## src/rtl/alu_result_fifo.sv

```systemverilog
// First-word-fall-through result buffer behind the fixed-point ALU stage.
// Stores {overflow, data}, flags lost results and counts overflowed results.
module alu_result_fifo #(
  parameter int unsigned DATA_W = 8,
  parameter int unsigned DEPTH  = 8,
  parameter int unsigned CNT_W  = 8
) (
  input  logic                       i_clk,
  input  logic                       i_rst_n,
  input  logic                       i_valid,
  input  logic [DATA_W-1:0]          i_data,
  input  logic                       i_overflow,
  input  logic                       i_ready,
  input  logic                       i_clr,
  output logic                       o_valid,
  output logic [DATA_W-1:0]          o_data,
  output logic                       o_overflow,
  output logic                       o_full,
  output logic [$clog2(DEPTH):0]     o_count,
  output logic                       o_drop,
  output logic [CNT_W-1:0]           o_ovf_cnt
);

  localparam int unsigned PTR_W  = $clog2(DEPTH);
  localparam int unsigned OCC_W  = PTR_W + 1;
  localparam logic [OCC_W-1:0] FULL_COUNT = OCC_W'(DEPTH);

  logic [DATA_W:0]     mem_q [DEPTH];
  logic [PTR_W-1:0]    wr_ptr_q, wr_ptr_d;
  logic [PTR_W-1:0]    rd_ptr_q, rd_ptr_d;
  logic [OCC_W-1:0]    count_q, count_d;
  logic                drop_q, drop_d;
  logic [CNT_W-1:0]    ovf_cnt_q, ovf_cnt_d;

  logic                push;
  logic                pop;
  logic [DATA_W:0]     head;

  assign o_valid = (count_q != '0);
  assign o_full  = (count_q == FULL_COUNT);
  assign pop     = o_valid & i_ready;
  // A full FIFO still accepts a result when the head leaves in the same cycle.
  assign push    = i_valid & (~o_full | pop);

  // NOTE: every variable gets a default before any branch so no latch is inferred.
  always_comb begin
    wr_ptr_d  = wr_ptr_q;
    rd_ptr_d  = rd_ptr_q;
    count_d   = count_q;
    drop_d    = drop_q;
    ovf_cnt_d = ovf_cnt_q;

    if (push) wr_ptr_d = wr_ptr_q + PTR_W'(1);
    if (pop)  rd_ptr_d = rd_ptr_q + PTR_W'(1);

    if (push && !pop)      count_d = count_q + OCC_W'(1);
    else if (pop && !push) count_d = count_q - OCC_W'(1);

    // Clear takes priority, so a same-cycle drop or overflow is not recorded.
    if (i_clr) begin
      drop_d    = 1'b0;
      ovf_cnt_d = '0;
    end else begin
      if (i_valid && !push) drop_d = 1'b1;
      if (push && i_overflow && (ovf_cnt_q != '1)) ovf_cnt_d = ovf_cnt_q + CNT_W'(1);
    end
  end

  // NOTE: state registers use non-blocking assignments so all updates see pre-edge values.
  always_ff @(posedge i_clk or negedge i_rst_n) begin
    if (!i_rst_n) begin
      wr_ptr_q  <= '0;
      rd_ptr_q  <= '0;
      count_q   <= '0;
      drop_q    <= 1'b0;
      ovf_cnt_q <= '0;
    end else begin
      wr_ptr_q  <= wr_ptr_d;
      rd_ptr_q  <= rd_ptr_d;
      count_q   <= count_d;
      drop_q    <= drop_d;
      ovf_cnt_q <= ovf_cnt_d;
    end
  end

  // NOTE: storage is deliberately not reset; outputs are gated by occupancy instead.
  always_ff @(posedge i_clk) begin
    if (push) mem_q[wr_ptr_q] <= {i_overflow, i_data};
  end

  assign head       = mem_q[rd_ptr_q];
  assign o_data     = o_valid ? head[DATA_W-1:0] : '0;
  assign o_overflow = o_valid ? head[DATA_W] : 1'b0;
  assign o_count    = count_q;
  assign o_drop     = drop_q;
  assign o_ovf_cnt  = ovf_cnt_q;

endmodule

```

## config.mk

```make
export PLATFORM = asap7
export DESIGN_NAME = alu_result_fifo
export DESIGN_NICKNAME = d
export VERILOG_FILES = /design/src/rtl/alu_result_fifo.sv
export SDC_FILE = /design/constraint.sdc
export NUM_CORES = 1
export LEC_CHECK = 0
export BUFFER_PORTS_ARGS = -buffer_cell BUFx2_ASAP7_75t_R
export CORE_MARGIN = 0.5
export CORE_UTILIZATION = 60
export CORNER = BC
export CTS_CLUSTER_SIZE = 30
export DETAILED_ROUTE_END_ITERATION = 7
export PLACE_DENSITY = 0.81
export SKIP_LAST_GASP = 1
export SYNTH_ARGS = -nofsm -noshare
export SYNTH_HDL_FRONTEND = slang
export SYNTH_SLANG_ARGS = --single-unit
```

## constraint.sdc

```tcl
# times in ps, capacitances in fF
create_clock -name i_clk -period 400 [get_ports i_clk]
set_input_delay 80 -clock i_clk [delete_from_list [all_inputs] [get_ports i_clk]]
set_output_delay 80 -clock i_clk [all_outputs]
set_load 5 [all_outputs]
```

* Word level (Yosys, flattened, before mapping)
Memories as Yosys holds them, arrays and structs flattened.
Index checks and enable logic that the tools add are counted.
** Word-level totals
- Word-level logic and storage cells :: 38
- Memories kept :: 1
- Register bits after elaboration :: 19
- Memory bits (writable) :: 72
** Operators by class
- Reduce and logical (&&, ||, !) cells :: 11
- Mux-type cells :: 10
- Bitwise logic cells :: 4
- Add/subtract/negate cells :: 5
- Equal/unequal tests :: 2
** Memory list
- mem_q :: words 8, bits a word 9, rd ports 1, clocked after Yosys merged registers in 0, write ports 1, line 28 : logic [DATA_W:0] mem_q [DEPTH];
** Operator list (count)
- $mux W8 :: 3
- $add A8 B1 Y8 const B :: 1
- $mux W4 :: 2
- $ne A8 B8 Y1 const B :: 1
- $add A3 B1 Y3 const B :: 2
- $reduce_bool A2 Y1 :: 3
- $logic_and A1 B1 Y1 :: 5
- $mux W1 :: 5
- $add A4 B1 Y4 const B :: 1
- $eq A4 B4 Y1 const B :: 1
- $reduce_bool A4 Y1 :: 1
- $sub A4 B1 Y4 const B :: 1
- $and A1 B1 Y1 :: 2
- $logic_not A1 Y1 :: 2
- $not A1 Y1 :: 1
- $or A1 B1 Y1 :: 1

* Longest topological paths before layout
- Word-level depth :: 8
- Gate-level depth with buffers :: 10

* Worst setup path before layout
Ideal clock, no wire load.
- Path kind :: in2reg
- Start point :: input i_valid
- End point :: register count_q[1], in the netlist o_count[1]
- Path slack :: 127.9 ps
- Library setup time :: 15.0 ps
- Data required time :: 385.0 ps
- Buffers on the path :: 1
- Data arrival time :: 257.1 ps
- Cell stages on the path :: 8
- Cells stage by stage :: INVx1 -> AO21x2 -> AO21x1 -> BUFx2 -> FAx1 -> OA211x2 -> AO32x1 -> AOI21x1
** On the way
- Word-level cells in the longest chain between the ends :: 4
- Elaborated cells between the ends (all ways) :: 6
** Ends and longest elaborated chain
- from (decl) :: line 10 : input logic i_valid,
- $and A1 B1 Y1 * :: line 43 : assign push = i_valid & (~o_full | pop);
- $logic_not A1 Y1 :: line 57 : else if (pop && !push) count_d = count_q - OCC_W'(1);
- $logic_and A1 B1 Y1 :: line 57
- $reduce_bool A2 Y1 (no source line)
- to (signal assigned) :: line 80 : count_q <= count_d;
- to (decl) :: line 31 : logic [OCC_W-1:0] count_q, count_d;
Mark *: on every way between the ends. The rest lies on a longest branch, timed or not.
A chain may end at the register's enable or synchronous reset.

* Worst setup path in the final report
- Start point :: register rd_ptr_q[0]
- End point :: output o_data[3]
** On the way
- Word-level cells in the longest chain between the ends :: 2
** Ends and longest elaborated chain
- from (decl) :: line 30 : logic [PTR_W-1:0] rd_ptr_q, rd_ptr_d;
- from (signal assigned) :: line 79 : rd_ptr_q <= rd_ptr_d;
- $mem_v2 Z8 W9
- $mux W8 :: line 92 : assign o_data = o_valid ? head[DATA_W-1:0] : '0;
- to (decl) :: line 16 : output logic [DATA_W-1:0] o_data,
Every way passes these cells.

==> out/qor.yml <==
run_status:
  outcome: "finished clean"
power_and_ir_drop:
  clkPwrFrac_pct: 12.0
  swShare_pct: 38.8
  p_seq_share_pct: 37.5
  total_power_mw: 1.91
  p_leak_nw: 41.9
  ir_drop_uv: 11700
  comb_power_share_pct: 50.5
  p_sw_mw: 0.742
  power.density_nw_per_um2: 25900
  internal_power_mw: 1.17
setup_path:
  crit_path_end_kind: "output port"
  arrival_ps: 265
  path_class: "register to output port"
  crit_required_ps: 320
  cp_max_fo: 72
  cp-start-kind: "register"
finish:
  layout.cells.most_common: "INVx1"
  final_cell_mix: "87 x INVx1, 72 x DFFHQNx1, 50 x NAND2x1, 43 x AND3x1, 42 x OA211x2"
  num_antenna_cells: 0
  syn_to_final_growth_pct: 6.28
  final_area_um2: 73.7
  drive_gt1_share_pct: 28.8
  final_core_util_pct: 65.5
  fillers: 635
  final_cells: 664
  nets: 596
synthesis:
  synth-main-ff-cell: "DFFHQNx1"
  ys_seq_area_share_pct: 40.6
  avgSynthCellArea_um2: 0.126
  syn_inst: 552
  ys_ff_latch: 91
  yosys.cell_types.count: 35
  ys_async_sr_fraction_pct: 20.9
  synthesis.area_um2: 69.4
  ys_warn_count: 1
placed_design:
  post-place-cells: 648
  placed_cell_area_um2: 71.8
  portBuffers: 37
  dp_slack_ps: 91.5
  gp_congestion: 0.544
  dp_hpwl_um: 863
floorplan:
  ios: 38
  fp.dieH_um: 11.8
  dieWidth_um: 11.8
  dieArea_um2: 138
  initial_core_util_pct: 61.6
  rows: 39
  coreArea_um2: 113
clock_network:
  clkSinkCount: 91
  ctsHoldBuffers: 0
  cts_root_buf: "BUFx4"
  postCtsSetupBuffers: 0
  cts_resized: 0
  tritoncts: "built"
  htree_levels: 3
  clock_path_buffers: 2
  cts_buffers: 9
  clock_latency_ps: 51
  clkTransAtPathRegs_ps: 24
grt:
  grt_max_degree: 73
  grt.total_usage_pct: 11.7
  grt_overflow: 0
  grt_pass1_wl_um: 2060
  grt_pass1_vias: 4508
sta:
  post-route-period-util_pct: 86.3
  finClkSkew_ps: 5.13
  worstMarginPinSlew_ps: 98.7
  setup_violations: 0
  relSlewSlack_pct: 69.2
  fmax_mhz: 2900
  hold_ws_ps: 33.6
  slew_violations: 0
  tns_ps: 0
  rsz0062_at_grt: "false"
  hold_viol_final: 0
  setup_slack_ps: 54.7
  period_needed_ps: 345
detailed_routing:
  ant_nets: 0
  wl_m4_um: 92
  wl_um: 1270
  post-route-drc-count: 0
  wl_per_cell_um: 1.91
  m2_length_um: 471
  firstDrtPassIters: 3
  routed_via_density: 7.31
  dr_wl_m3_um: 685
  via_count: 4856
  first_iter_violations: 144
flow_run:
  maxCapViolations: 0
hold_path:
  worstHoldPathType: "input pin to asynchronous set/reset pin"
## Yosys cell counts, drive strengths merged (2+ instances only)
cell | count | area, um^2
OA21 | 27 | 2.76
AND2 | 6 | 0.525
OA211 | 42 | 4.90
AOI21 | 2 | 0.233
AOI211 | 3 | 0.525
OR4 | 14 | 1.43
AO21 | 60 | 5.53
AO211 | 3 | 0.700
OAI21 | 4 | 0.467
NAND2 | 51 | 4.52
OR3 | 23 | 2.01
DFFHQN | 72 | 21.0
XNOR2 | 3 | 0.481
DFFASRHQN | 19 | 7.20
AND3 | 44 | 3.97
AND4 | 24 | 2.45
BUF | 41 | 3.73
OR2 | 6 | 0.525
INV | 87 | 3.81
NOR2 | 12 | 1.05
## worst max-delay path, cell delays in order, from the launching register on
cell	delay, ps
DFFASRHQNx1	57
BUFx6f	38
NAND2x1	23
OA211x2	22
OR3x1	15
AND3x1	20
BUFx2	20
## layer usage
| layer | track usage [%] | vias up | share of wire [%] |
|---|---|---|---|
| M3 | 26.0 | 244 | 54 |
| M4 | 2.25 | 29 | 7.2 |
| M1 | - | 1912 | - |
| M6 | 0 | 0 | 0 |
| M5 | 2.78 | 0 | 1.7 |
| M7 | 0 | - | 0 |
| M2 | 25.7 | 2671 | 37 |
## final cells by class
type                       count  area (um^2)  area share, %
tie                           19        0.831           1.13
timing repair buffer          41         3.11           4.21
sequential                    91         28.2           38.2
tap                           78         2.27           3.08
inverter                      87         3.81           5.16
multi-input combinational    332         33.6           45.6
clock inverter                 4        0.365          0.494
clock buffer                  12         1.56           2.12
## sequential cells by signal, indices dropped and copies added (netlist names)
register and cells:
rd_ptr_q 3, o_drop 1, wr_ptr_q 3, mem_q 72
o_count 4, o_ovf_cnt 8
## power groups by stage
stage	logic, mW	clock network, mW	registers [mW]
floorplan	0.906	0	0.695
global placement	0.951	0	0.730
detailed placement	0.960	0	0.732
CTS	0.963	0.230	0.717
global route	1.00	0.239	0.727
finish	0.965	0.230	0.717
## worst paths after layout
path / startpoint / endpoint / slack (ps) / cells past startpoint
setup / recovery: rd_ptr_q[0] / o_data[3] / 55 / 6
hold / removal: i_rst_n / o_count[3] / 34 / 1
setup reg to reg: o_count[0] / o_count[1] / 103 / 7
hold reg to reg: mem_q[5][0] / mem_q[5][0] / 45 / 2
max in group asynchronous: i_rst_n / o_ovf_cnt[1] / 348 / 1
min in group i_clk: i_clr / o_ovf_cnt[2] / 39 / 2
## cell families after synthesis
group	count (synthesis)	synth area share, %
buf+inv	128	10.9
fa+ha+maj	1	0.294
simple gates	182	24.3
xor+xnor	4	0.925
compound gates	145	22.9
flops	91	40.6
other cells	1	0.0630
No activity file was read; power rests on OpenSTA's default activity.
